File: config.mk
export PLATFORM = asap7
export DESIGN_NAME = fetch_pc_unit
export DESIGN_NICKNAME = d
export VERILOG_FILES = /design/src/rtl/fetch_pc_unit.sv
export SDC_FILE = /design/constraint.sdc
export NUM_CORES = 1
export LEC_CHECK = 0
export BUFFER_PORTS_ARGS = -buffer_cell BUFx2_ASAP7_75t_R
export CORE_MARGIN = 1
export CORE_UTILIZATION = 59
export CORNER = TC
export DETAILED_ROUTE_END_ITERATION = 8
export GPL_TIMING_DRIVEN = 0
export HOLD_SLACK_MARGIN = 10.0
export PLACE_DENSITY = 0.85
export SLEW_MARGIN = 20
export SYNTH_ARGS = -nofsm -noshare
export SYNTH_HDL_FRONTEND = slang
export SYNTH_SLANG_ARGS = --single-unit
File: constraint.sdc
# times in ps, capacitances in fF
create_clock -name clock -period 640 [get_ports clock]
set_input_delay 0 -clock clock [delete_from_list [all_inputs] [get_ports clock]]
set_output_delay 0 -clock clock [all_outputs]
set_load 3 [all_outputs]
File: src/rtl/fetch_pc_unit.sv
// Instruction fetch PC unit.
// Holds the fetch PC and runs a three-state fetch handshake (IDLE/REQ/HOLD)
// against an instruction memory. It captures returned words for a downstream
// consumer and applies branch and jump redirects. A redirect that arrives while
// a memory request is outstanding is remembered so that the stale data is dropped.
module fetch_pc_unit #(
    parameter logic [31:0] RESET_PC = 32'h0000_0000
) (
    input  logic        clock,
    input  logic        reset,
    input  logic        stall,
    input  logic        branch_taken,
    input  logic        jump,
    input  logic [31:0] branch_base,
    input  logic [31:0] branch_offset,
    input  logic [25:0] jump_index,
    output logic        imem_req,
    output logic [31:0] imem_addr,
    input  logic        imem_ack,
    input  logic [31:0] imem_rdata,
    output logic [31:0] instr,
    output logic [31:0] instr_pc,
    output logic        instr_valid,
    input  logic        instr_ready,
    output logic [31:0] pc,
    output logic [31:0] pc_plus4
);

    localparam logic [1:0] IDLE = 2'd0;
    localparam logic [1:0] REQ  = 2'd1;
    localparam logic [1:0] HOLD = 2'd2;

    logic [1:0]  state_reg,         state_next;
    logic [31:0] pc_reg,            pc_next;
    logic [31:0] imem_addr_reg,     imem_addr_next;
    logic [31:0] instr_reg,         instr_next;
    logic [31:0] instr_pc_reg,      instr_pc_next;
    logic        instr_valid_reg,   instr_valid_next;
    logic        flush_pending_reg, flush_pending_next;
    // Low for the first edge after reset release, so the first request is
    // launched no earlier than the second rising edge.
    logic        started_reg;

    logic        redirect;
    logic [31:0] branch_sum;
    logic [31:0] target;

    assign redirect   = jump | branch_taken;
    assign branch_sum = branch_base + branch_offset;

    // Redirect target: jump wins over branch; word alignment is forced.
    always_comb begin
        target = 32'h0;
        if (jump) begin
            target = {branch_base[31:28], jump_index, 2'b00};
        end else begin
            target = branch_sum & 32'hFFFF_FFFC;
        end
    end

    assign pc_plus4    = pc_reg + 32'd4;
    assign pc          = pc_reg;
    assign imem_addr   = imem_addr_reg;
    assign instr       = instr_reg;
    assign instr_pc    = instr_pc_reg;
    assign instr_valid = instr_valid_reg;
    // Derived from state so an asynchronous reset drops it immediately.
    assign imem_req    = (state_reg == REQ);

    // Next-state logic for the fetch FSM, the PC and the capture registers.
    always_comb begin
        state_next         = state_reg;
        pc_next            = pc_reg;
        imem_addr_next     = imem_addr_reg;
        instr_next         = instr_reg;
        instr_pc_next      = instr_pc_reg;
        instr_valid_next   = instr_valid_reg;
        flush_pending_next = flush_pending_reg;

        if (redirect) begin
            pc_next = target;
        end

        case (state_reg)
            IDLE: begin
                if (started_reg && !stall && !redirect) begin
                    state_next     = REQ;
                    imem_addr_next = pc_reg;
                end
            end
            REQ: begin
                if (imem_ack) begin
                    if (flush_pending_reg || redirect) begin
                        // Stale word: drop it and refetch from the current PC.
                        flush_pending_next = 1'b0;
                        if (!stall) begin
                            state_next     = REQ;
                            imem_addr_next = redirect ? target : pc_reg;
                        end else begin
                            state_next = IDLE;
                        end
                    end else begin
                        instr_next       = imem_rdata;
                        instr_pc_next    = imem_addr_reg;
                        instr_valid_next = 1'b1;
                        pc_next          = pc_plus4;
                        state_next       = HOLD;
                    end
                end else if (redirect) begin
                    // The request stays outstanding; its data is dropped later.
                    flush_pending_next = 1'b1;
                end
            end
            HOLD: begin
                if (instr_ready || redirect) begin
                    instr_valid_next = 1'b0;
                    if (!stall) begin
                        state_next     = REQ;
                        imem_addr_next = redirect ? target : pc_reg;
                    end else begin
                        state_next = IDLE;
                    end
                end
            end
            default: begin
                state_next = IDLE;
            end
        endcase
    end

    // State registers with asynchronous active-high reset.
    always_ff @(posedge clock or posedge reset) begin
        if (reset) begin
            state_reg         <= IDLE;
            pc_reg            <= RESET_PC;
            imem_addr_reg     <= 32'h0;
            instr_reg         <= 32'h0;
            instr_pc_reg      <= 32'h0;
            instr_valid_reg   <= 1'b0;
            flush_pending_reg <= 1'b0;
            started_reg       <= 1'b0;
        end else begin
            state_reg         <= state_next;
            pc_reg            <= pc_next;
            imem_addr_reg     <= imem_addr_next;
            instr_reg         <= instr_next;
            instr_pc_reg      <= instr_pc_next;
            instr_valid_reg   <= instr_valid_next;
            flush_pending_reg <= flush_pending_next;
            started_reg       <= 1'b1;
        end
    end

endmodule

## Yosys cells after proc, flatten, opt, wreduce, memory -nomap -nowiden

Cells that the tools add are included.

| storage, ports and cells | value |
|---|---|
| register bits | 133 |
| input port bits | 129 |
| output and inout port bits | 162 |
| logic and storage cells | 59 |

| cells by class | value |
|---|---|
| add/sub/neg operators | 2 |
| equal/unequal tests | 8 |
| muxes and demuxes | 24 |
| bitwise gates (word level) | 2 |
| reduce and logical (&&, ||, !) cells | 15 |

Operator list:

| cell | count |
|---|---|
| 32-bit two-way mux | 10 |
| 32-bit case mux with 3 select lines | 1 |
| 32-bit by 3-bit adder with 32-bit output (second input constant) | 1 |
| 32-bit adder | 1 |
| 3-bit AND reduction | 3 |
| 2-bit two-way mux | 4 |
| 1-bit two-way mux | 7 |
| 2-bit by 1-bit != test with 1-bit output (second input constant) | 3 |
| 2-bit != test (second input constant) | 3 |
| 2-bit case mux with 3 select lines | 1 |
| 5-bit AND reduction | 1 |
| 4-bit AND reduction | 1 |
| 2-bit nonzero test | 2 |
| 3-bit nonzero test | 1 |
| 2-bit by 1-bit equality test with 1-bit output (second input constant) | 1 |
| 2-bit equality test (second input constant) | 1 |
| 1-bit logical AND | 2 |
| 1-bit logical NOT | 2 |
| 2-bit logical NOT | 1 |
| 1-bit logical OR | 2 |
| 1-bit case mux with 2 select lines | 1 |
| 1-bit NOT | 1 |
| 1-bit bitwise OR | 1 |

## Longest topological paths before layout

Gate-level depths: netlist of run 1.

| depth | value |
|---|---|
| depth after elaboration | 7 |
| gate-level depth with buffers | 10 |
| depth with buffers taken out | 9 |

## Worst setup path after synthesis of run 1

Ideal clock, no wire load.

| timing path | value |
|---|---|
| path kind | reg2reg |
| start point | register pc_reg[2], in the netlist pc[2] |
| end point | register pc_reg[23], in the netlist pc[23] |
| data arrival time | 450.6 ps |
| path slack | 180.7 ps |
| cell stages (with the launch flop) | 10 |
| period minus slack after synthesis | 459.3 ps |
| path through | DFFASRHQNx1 OR5x1 OR5x1 OR3x1 OR3x1 OR2x2 OR3x1 XNOR2x1 AO222x2 AO21x1 |

| on the way | value |
|---|---|
| longest elaborated chain between the ends | 4 |

Ends and longest elaborated chain:

| element | line | source |
|---|---|---|
| from (decl) | 34 | `logic [31:0] pc_reg, pc_next;` |
| from (signal assigned) | 144 | `pc_reg <= pc_next;` |
| 32-bit by 3-bit adder with 32-bit output | 61 | `assign pc_plus4 = pc_reg + 32'd4;` |
| net pc_plus4[23] | 26 | `output logic [31:0] pc_plus4` |
| 32-bit two-way mux | 93 | `if (flush_pending_reg \|\| redirect) begin` |
| 32-bit two-way mux | 92 | `if (imem_ack) begin` |
| 32-bit two-way mux | 84 | `case (state_reg)` |

The timed path passes the listed nets, and every way through them passes these cells.
A chain may end at the register's enable or synchronous reset.

## Worst setup path after layout of run 1

| timing path | value |
|---|---|
| start point | register pc_reg[3], in the netlist pc[3] |
| end point | output port pc_plus4[31] |

| on the way | value |
|---|---|
| longest elaborated chain between the ends | 1 |

Ends and longest elaborated chain:

| element | line |
|---|---|
| 32-bit by 3-bit adder with 32-bit output | 61 |
| to (decl) | 26 |

Every way passes these cells.

==> results.toml, run 1 <==
[min_path]
hp-class = "in -> async"

[pwr]
p_leak_nw = 150
combPwrFrac_pct = 50.1
swShare_pct = 37.7
peakVddDrop_mv = 3.95
clockPowerShare_pct = 19.2
p_seq_share_pct = 30.7
switchingPower_mw = 0.532
powerDensity_nw_per_um2 = 7120
intPower_mw = 0.880

[run]
drv_cap = 0

[floorplanning]
die_h_um = 17.5
core_um2 = 233
start_util_pct = 60.6
die_area_um2 = 305
dieWidth_um = 17.5
fp-row-count = 56
ios = 291

[clock_network]
cts.sink_count = 133
cts_resized = 0
cts_tree = "done"
postCtsSetupRepairBufs = 0
clkTransAtPathRegs_ps = 18
cts_root_buf = "BUFx4"
htreeDepth = 4
clk_latency_ps = 86
cts_inserted_buffers = 17
cts_buffer_depth = 2
ctsHoldBuffers = 282

[route]
vias = 14100
drt-wirelength-per-cell_um = 2.40
firstDrtPassIters = 4
routed_wl_um = 4590
post_drt_via_cell_ratio = 7.37
drt_iter0_drc = 371
route.detailed.drc = 0
antenna_left = 0

[sta]
fmax_mhz = 1840
period_share_pct = 84.7
rsz0062_at_grt = "no"
hold_violations = 0
worst_slew_pin_slew_ps = 139
setup_slack_ps = 98.0
tns_ps = 0
hold_slack_ps = 8.45
slew_viol_final = 0
finalClockSkew_ps = 6.58
setup_violations = 0
period_minus_slack_ps = 542
relSlewSlack_pct = 56.6

[setup_path]
worstRegToRegCells = 11
worstSetupEndpoint = "pc_plus4[31]"
critical_path.endpoint_type = "primary output"
required_ps = 640
crit_type = "reg -> out"
start_kind = "register"
r2r_end = "pc[23]"
rr_startpoint = "pc[3]"
arrival_ps = 542
crit_path_max_fanout = 7
startpoint = "pc[3]"
r2r_slack_ps = 140

[synthesis]
synth_area_um2 = 141
ys_seq_area_share_pct = 35.8
syn_area_per_cell_um2 = 0.132
synth-async-reset-ratio_pct = 100
synth_seq_cells = 133
ys_warn_count = 1
synth_flop_cell = "DFFASRHQNx1"
synthCells = 1066
synth_cell_types = 38

[final_layout]
nets = 1918
final_cell_mix = "618 x BUFx2, 148 x INVx1, 134 x TIEHIx1"
area_growth_pct = 40.8
nFillCells = 935
drive_above_1_share_pct = 58.0
final_common_cell = "BUFx2"
antenna_cells = 0

[global_routing]
overflow = 0
grt_pass1_wl_um = 6850
grt_usage_pct = 17.9
grt_pass1_vias = 13100
grt_max_degree = 48

[placed_design]
place_ws_ps = 178
dp_hpwl_um = 3030
portBuffers = 286
gp_congestion = 0.598

[status]
status = "finished clean"
## layout make-up
class	instances	area (µm²)	area share, %
inverters	149	6.56	3.31
clock inverters	9	1.34	0.676
plain buffers	51	3.79	1.91
clock buffers	23	4.59	2.31
tie cells	134	5.86	2.95
well taps	112	3.27	1.65
flip-flops and latches	133	50.4	25.4
repair buffers	571	42.5	21.4
multi-input cells	732	80.2	40.4
## critical path, cell delays in order (launching register included)
cell,delay (ps)
DFFASRHQNx1,66
BUFx6f,28
OR5x1,61
OR5x1,71
NOR3x1,33
NAND2x1,27
OR4x1,60
OR3x1,48
XNOR2x2,34
BUFx2,23
## Yosys cell counts (3+ instances only)
cell,instances,area [µm²]
INVx1,149,6.52
DFFASRHQNx1,133,50.4
OA21x2,100,10.2
AO21x1,87,7.61
AND2x2,71,6.21
NAND2x1,71,6.21
OR2x2,58,5.07
BUFx2,50,3.65
XNOR2x2,44,7.06
XOR2x2,40,6.42
AND3x1,33,2.89
OR3x1,32,2.80
MAJx2,27,3.54
OA211x2,26,3.03
AND4x1,19,1.94
AO221x1,18,2.62
AOI21x1,16,1.87
OAI21x1,15,1.75
NOR2x1,13,1.14
AO222x2,10,1.75
AO22x1,8,1.05
OR4x1,6,0.612
OR5x1,6,0.700
AO31x2,5,1.17
AOI211x1,5,0.875
AOI22x1,4,0.583
NAND3x1,3,0.481
OA222x2,3,0.525
## logic make-up after synthesis
kind of cell	Yosys count	share of synthesized area [%]
adder cells (fa/ha/maj)	27	2.51
AND/OR/NAND/NOR	315	20.2
other	1	0.0310
XOR/XNOR	85	9.68
buffers and inverters	200	7.31
flip-flops	133	35.8
AO/OA/AOI/OAI	305	24.5
## worst min path at each step
stage | cells past startpoint | end | start | slack (ps)
after global placement | 2 | instr[21] | imem_rdata[21] | 27
after detailed placement | 2 | instr_pc[3] | reset | 18
final | 6 | instr_pc[3] | reset | 8
after CTS | 7 | pc[10] | jump_index[8] | 11
after global routing | 6 | pc[17] | jump_index[15] | 12
after floorplan | 1 | instr[0] | imem_rdata[0] | 11
## layer usage
metal	GRT usage, %	up-vias	wire length [µm]
M4	6.22	349	749
M7	0.131	-	4
M1	-	4926	-
M2	34.8	7170	1190
M6	0.0206	2	1
M3	37.6	1648	2250
M5	9.40	6	404
## power by group through the flow
stage,clock (mW),combinational (mW),sequential (mW)
5_1_grt,0.275,0.730,0.439
2_1_floorplan,0,0.447,0.428
6_report,0.271,0.708,0.434
3_5_place_dp,0,0.629,0.434
4_1_cts,0.266,0.692,0.429
3_3_place_gp,0,0.620,0.434
## per-stage QoR
step	cell area [µm²]	power [mW]	cells	util, %
after floorplan	147	0.874	1199	-
after global placement	171	1.05	1597	73.4
after detailed placement	172	1.06	1600	73.9
after CTS	199	1.39	1914	85.3
after global routing	199	1.44	1914	85.3
final	199	1.41	1914	85.3
No activity file was read; power rests on OpenSTA's default activity.
==> inputs of run 2 (changes only) <==
--- a/config.mk
+++ b/config.mk
@@ -7,12 +7,12 @@
 export LEC_CHECK = 0
 export BUFFER_PORTS_ARGS = -buffer_cell BUFx2_ASAP7_75t_R
 export CORE_MARGIN = 1
-export CORE_UTILIZATION = 59
+export CORE_UTILIZATION = 50
 export CORNER = TC
 export DETAILED_ROUTE_END_ITERATION = 8
 export GPL_TIMING_DRIVEN = 0
 export HOLD_SLACK_MARGIN = 10.0
-export PLACE_DENSITY = 0.85
+export PLACE_DENSITY = 0.77
 export SLEW_MARGIN = 20
 export SYNTH_ARGS = -nofsm -noshare
 export SYNTH_HDL_FRONTEND = slang
==> constraint.sdc (replaced) <==
# times in ps, capacitances in fF
create_clock -name clock -period 480 [get_ports clock]
set_input_delay 0 -clock clock [delete_from_list [all_inputs] [get_ports clock]]
set_output_delay 0 -clock clock [all_outputs]
set_load 3 [all_outputs]
==> run 2 against run 1 <==
- non-clock buffer count rose by 16
- wire length fell by 5.1%
- global-route usage fell by 3.2 points
- cell count rose by 1.4%
- critical endpoint is now pc_plus4[23]
- design area rose by 0.70%
- flip-flop and latch count did not move
- combinational power rose by 34%
- setup slack got worse by 97 ps
==> results.toml, run 2 (synthesized netlist as in run 1, its figures left out) <==
[route]
route.detailed.drc = 0
wirelength_m2_um = 1270
post_drt_via_cell_ratio = 7.02
antenna_left = 0
wl_m3_um = 2140
vias = 13600
drt-wirelength-per-cell_um = 2.25
firstDrtPassIters = 4
drt_iter0_drc = 298
wl_m4_um = 610
top_layer_used = "M7"
routed_wl_um = 4360

[clock_network]
cts_inserted_buffers = 17
cts_tree = "done"
cts.sink_count = 133
htreeDepth = 4
clk_latency_ps = 87
clkTransAtPathRegs_ps = 16
cts_buffer_depth = 2
cts_root_buf = "BUFx4"

[global_routing]
grt_usage_pct = 14.8
overflow = 0
grt_pass1_wl_um = 6480
grt_max_degree = 43
grt_pass1_vias = 12700

[placed_design]
gp_congestion = 0.584
portBuffers = 286
placement.cell_area_um2 = 172
dp_hpwl_um = 3110

[sta]
rsz0062_at_grt = "yes"
slew_viol_final = 0
period_share_pct = 99.9
period_minus_slack_ps = 479
fmax_mhz = 2090
relSlewSlack_pct = 60.9
worst_slew_pin_slew_ps = 125
hold_violations = 0
setup_violations = 0
finalClockSkew_ps = 7.53

[setup_path]
critical_path.endpoint_type = "primary output"
start_kind = "register"
crit_type = "reg -> out"
crit_path_max_fanout = 4
required_ps = 480
arrival_ps = 479

[pwr]
p_total_mw = 1.87
peakVddDrop_mv = 4.22
p_leak_nw = 153
powerDensity_nw_per_um2 = 9360

[floorplanning]
dieWidth_um = 18.8
fp-row-count = 61
core_um2 = 276
start_util_pct = 51.1
die_h_um = 18.8
ios = 291
die_area_um2 = 353

[final_layout]
antenna_cells = 0
final_cell_mix = "617 x BUFx2, 148 x INVx1, 134 x TIEHIx1"
nets = 1934
final_common_cell = "BUFx2"
fin_area_um2 = 200
area_growth_pct = 41.8
nFillCells = 1356
drive_above_1_share_pct = 58.4

[status]
status = "finished clean"

[run]
drv_cap = 0

[min_path]
hp-class = "in -> reg"
-- run 2: path summary, 6_finish.rpt --
check / start / end / slack [ps] / depth (start not counted)
max: pc[6] / pc_plus4[23] / 0.7 / 9
min: jump_index[10] / pc[12] / 13 / 7
max reg2reg: pc[6] / pc[23] / 21 / 11
min reg2reg: imem_addr[12] / imem_addr[12] / 64 / 1
max in group asynchronous: reset / pc[3] / 320 / 9
min in group asynchronous: reset / instr_pc[6] / 26 / 7
-- run 2: through the flow --
stage | hold WS [ps] | setup TNS, ps | std cells | setup WS [ps] | utilization (%)
final | 13.4 | 0 | 1940 | 0.659 | 72.5
after global routing | 11.0 | -15.7 | 1940 | -7.89 | 72.5
after CTS | 10.5 | 0 | 1936 | 0.659 | 72.3
after detailed placement | 16.9 | 0 | 1610 | 13.8 | 62.5
after global placement | 27.2 | 0 | 1607 | 12.9 | 62.1
after floorplan | 10.7 | 0 | 1199 | 20.7 | -
-- run 2: what timing repair did --
| action | CTS | global route |
|---|---|---|
| endpoints found under the hold margin | 232 | 2 |
| hold buffers | 284 | 2 |
| setup endpoints to repair | 7 | 8 |
| resized for setup | 0 | 7 |
| pin swaps | 6 | 4 |
| setup buffers | 10 | 3 |
-- run 2: power breakdown --
group	internal (mW)	total (mW)	switching, mW
Clock	0.210	0.351	0.140
Sequential	0.494	0.576	0.0814
Combinational	0.475	0.946	0.471
-- run 2: critical path, cell delays in order, from the launching register on --
cell	delay [ps]
DFFASRHQNx1	69
OR5x1	58
OR5x1	59
BUFx3	25
OR3x1	29
OR3x1	33
OR2x2	29
OR3x1	37
XNOR2x1	27
BUFx3	24
-- run 2: area by class of cell --
| class | count | area, µm² | area share, % |
|---|---|---|---|
| multi-input combinational | 732 | 80.2 | 40.1 |
| tie | 134 | 5.86 | 2.93 |
| clock inverter | 8 | 0.700 | 0.350 |
| timing repair buffer | 587 | 44.0 | 22.0 |
| sequential | 133 | 50.4 | 25.2 |
| tap | 122 | 3.56 | 1.78 |
| inverter | 149 | 6.56 | 3.28 |
| buffer | 51 | 3.79 | 1.90 |
| clock buffer | 24 | 4.74 | 2.37 |
-- run 2: per-layer routing --
layer | up-vias | GRT usage [%]
M2 | 7113 | 29.8
M4 | 290 | 5.03
M1 | 4958 | -
M5 | 6 | 6.58
M3 | 1250 | 31.0
M6 | 4 | 0.0178
M7 | - | 0.146
==> inputs of run 3 (changes only) <==
--- a/config.mk
+++ b/config.mk
@@ -7,12 +7,12 @@
 export LEC_CHECK = 0
 export BUFFER_PORTS_ARGS = -buffer_cell BUFx2_ASAP7_75t_R
 export CORE_MARGIN = 1
-export CORE_UTILIZATION = 50
+export CORE_UTILIZATION = 55
 export CORNER = TC
 export DETAILED_ROUTE_END_ITERATION = 8
 export GPL_TIMING_DRIVEN = 0
 export HOLD_SLACK_MARGIN = 10.0
-export PLACE_DENSITY = 0.77
+export PLACE_DENSITY = 0.8
 export SLEW_MARGIN = 20
 export SYNTH_ARGS = -nofsm -noshare
 export SYNTH_HDL_FRONTEND = slang
==> constraint.sdc (replaced) <==
# times in ps, capacitances in fF
create_clock -name clock -period 460 [get_ports clock]
set_input_delay 0 -clock clock [delete_from_list [all_inputs] [get_ports clock]]
set_output_delay 0 -clock clock [all_outputs]
set_load 3 [all_outputs]
==> run 3 against run 2 <==
- the flow now finishes with violations (negative setup slack)
- setup slack worse by 7.6 ps
- clock skew is 1.8 ps lower
- via count is 1.1% higher
- critical path type unchanged
==> results.toml, run 3 (synthesized netlist as in run 1, its figures left out) <==
[final_layout]
antenna_cells = 0
final_common_cell = "BUFx2"
nFillCells = 1159
seqCellArea_um2 = 50.4
nets = 1928
final_cell_mix = "608 x BUFx2, 148 x INVx1, 134 x TIEHIx1"
drive_above_1_share_pct = 58.3
fin_cells = 1927
area_growth_pct = 41.2
fin_util_pct = 79.8
multi_input_area_um2 = 80.2

[setup_path]
crit_path_max_fanout = 3
critical_path.endpoint_type = "primary output"
rr_startpoint = "pc[5]"
slowest_delay_ps = 64
critical-path-slowest-cell = "DFFASRHQNx1"
crit_type = "reg -> out"
required_ps = 460
critPathBufInv = 2
cpMostUsedCell = "OR3x1"
arrival_ps = 467
start_kind = "register"
crit_family = "simple AND/OR/NAND/NOR gates"
startpoint = "pc[5]"
crit_path_cell_trace = "OR5x1 -> OR5x1 -> BUFx3 -> OR3x1 -> OR3x1 -> OR2x2 -> OR3x1 -> XNOR2x1 -> BUFx3"

[global_routing]
grt_pass1_wl_um = 6590
grt_usage_pct = 16.1
overflow = 0
grt_max_degree = 50
grt_pass1_vias = 12700

[route]
vias = 13800
routed_wl_um = 4440
drt_iter0_drc = 302
route.detailed.drc = 0
drt-wirelength-per-cell_um = 2.30
firstDrtPassIters = 4
antenna_left = 0
post_drt_via_cell_ratio = 7.15

[placed_design]
portBuffers = 286
place_inst = 1603
dp_hpwl_um = 3060
gp_congestion = 0.581

[floorplanning]
die_h_um = 18.0
core_um2 = 249
ios = 291
die_area_um2 = 324
dieWidth_um = 18.0
fp-row-count = 58
start_util_pct = 56.5

[sta]
relSlewSlack_pct = 52.8
worst_slew_pin_slew_ps = 151
period_minus_slack_ps = 467
slew_viol_final = 0
rsz0062_at_grt = "yes"
setup_violations = 4
fmax_mhz = 2140
period_share_pct = 102
setup_slack_ps = -6.90
hold_violations = 0
finalClockSkew_ps = 5.73

[pwr]
p_leak_nw = 152
powerDensity_nw_per_um2 = 9610
peakVddDrop_mv = 6.13

[clock_network]
cts.sink_count = 133
cts_inserted_buffers = 17
htreeDepth = 4
cts_buffer_depth = 2
cts_root_buf = "BUFx4"
cts_tree = "done"
clk_latency_ps = 85
clkTransAtPathRegs_ps = 16

[status]
status = "finished with violations"
violations = "negative setup slack"

[run]
drv_cap = 0

[min_path]
hp-class = "in -> async"
-- run 3: cell types whose count changed in the layout (fill, tap and decap cells not counted), sizes merged --
cell,delta
BUF,-12
CKINVDC,+2
INV,+3
-- run 3: layer usage --
metal	part of all wire [%]	wire length, µm	GRT usage, %
M6	0.023	1	0
M7	0.023	1	0
M4	15	647	4.69
M5	7.8	345	7.78
M2	28	1260	32.8
M3	49	2190	33.7
-- run 3: path summary, 6_finish.rpt --
check                                end  slack [ps]  cells after the start
max in group asynchronous   instr_pc[25]         374                      7
hold / removal              imem_addr[1]          11                      7
setup reg to reg                  pc[23]          12                     11
min in group clock         imem_addr[28]          12                      6
hold reg to reg             instr_pc[14]          64                      2
setup / recovery            pc_plus4[23]          -7                      9
-- run 3: worst min-delay path: cells and delay by family --
kind | cells | cell delay (ps)
buf+inv | 7 | 123
-- run 3: timing repair --
action / in CTS / in global routing
pin swaps: 10 / 10
setup buffers: 10 / 6
hold buffers: 277 / 1
setup endpoints to repair: 11 / 11
resized for setup: 10 / 3
endpoints found under the hold margin: 232 / 1
-- run 3: power by group --
group / internal, mW / total, mW / switching, mW
Clock: 0.169 / 0.324 / 0.155
Sequential: 0.516 / 0.602 / 0.0863
Combinational: 0.494 / 0.987 / 0.493
-- run 3: per-stage QoR --
step	power (mW)	instance area (µm²)	TNS [ps]	hold slack, ps	worst slack [ps]
floorplan	1.22	147	0	10.7	0.672
global placement	1.47	171	-264	27.2	-6.66
detailed placement	1.48	172	-5.08	22.7	-5.08
CTS	1.89	198	-58.2	10.6	-14.3
global route	1.96	199	-44.5	10.0	-14.4
finish	1.91	199	-11.8	10.9	-6.90
-- run 3: final cells by class --
| class | count | area share, % |
|---|---|---|
| tie cells | 134 | 2.95 |
| well taps | 116 | 1.70 |
| clock inverters | 13 | 0.828 |
| inverters | 149 | 3.30 |
| plain buffers | 50 | 1.83 |
| repair buffers | 582 | 22.0 |
| clock buffers | 18 | 1.73 |
| flip-flops and latches | 133 | 25.3 |
| multi-input cells | 732 | 40.3 |
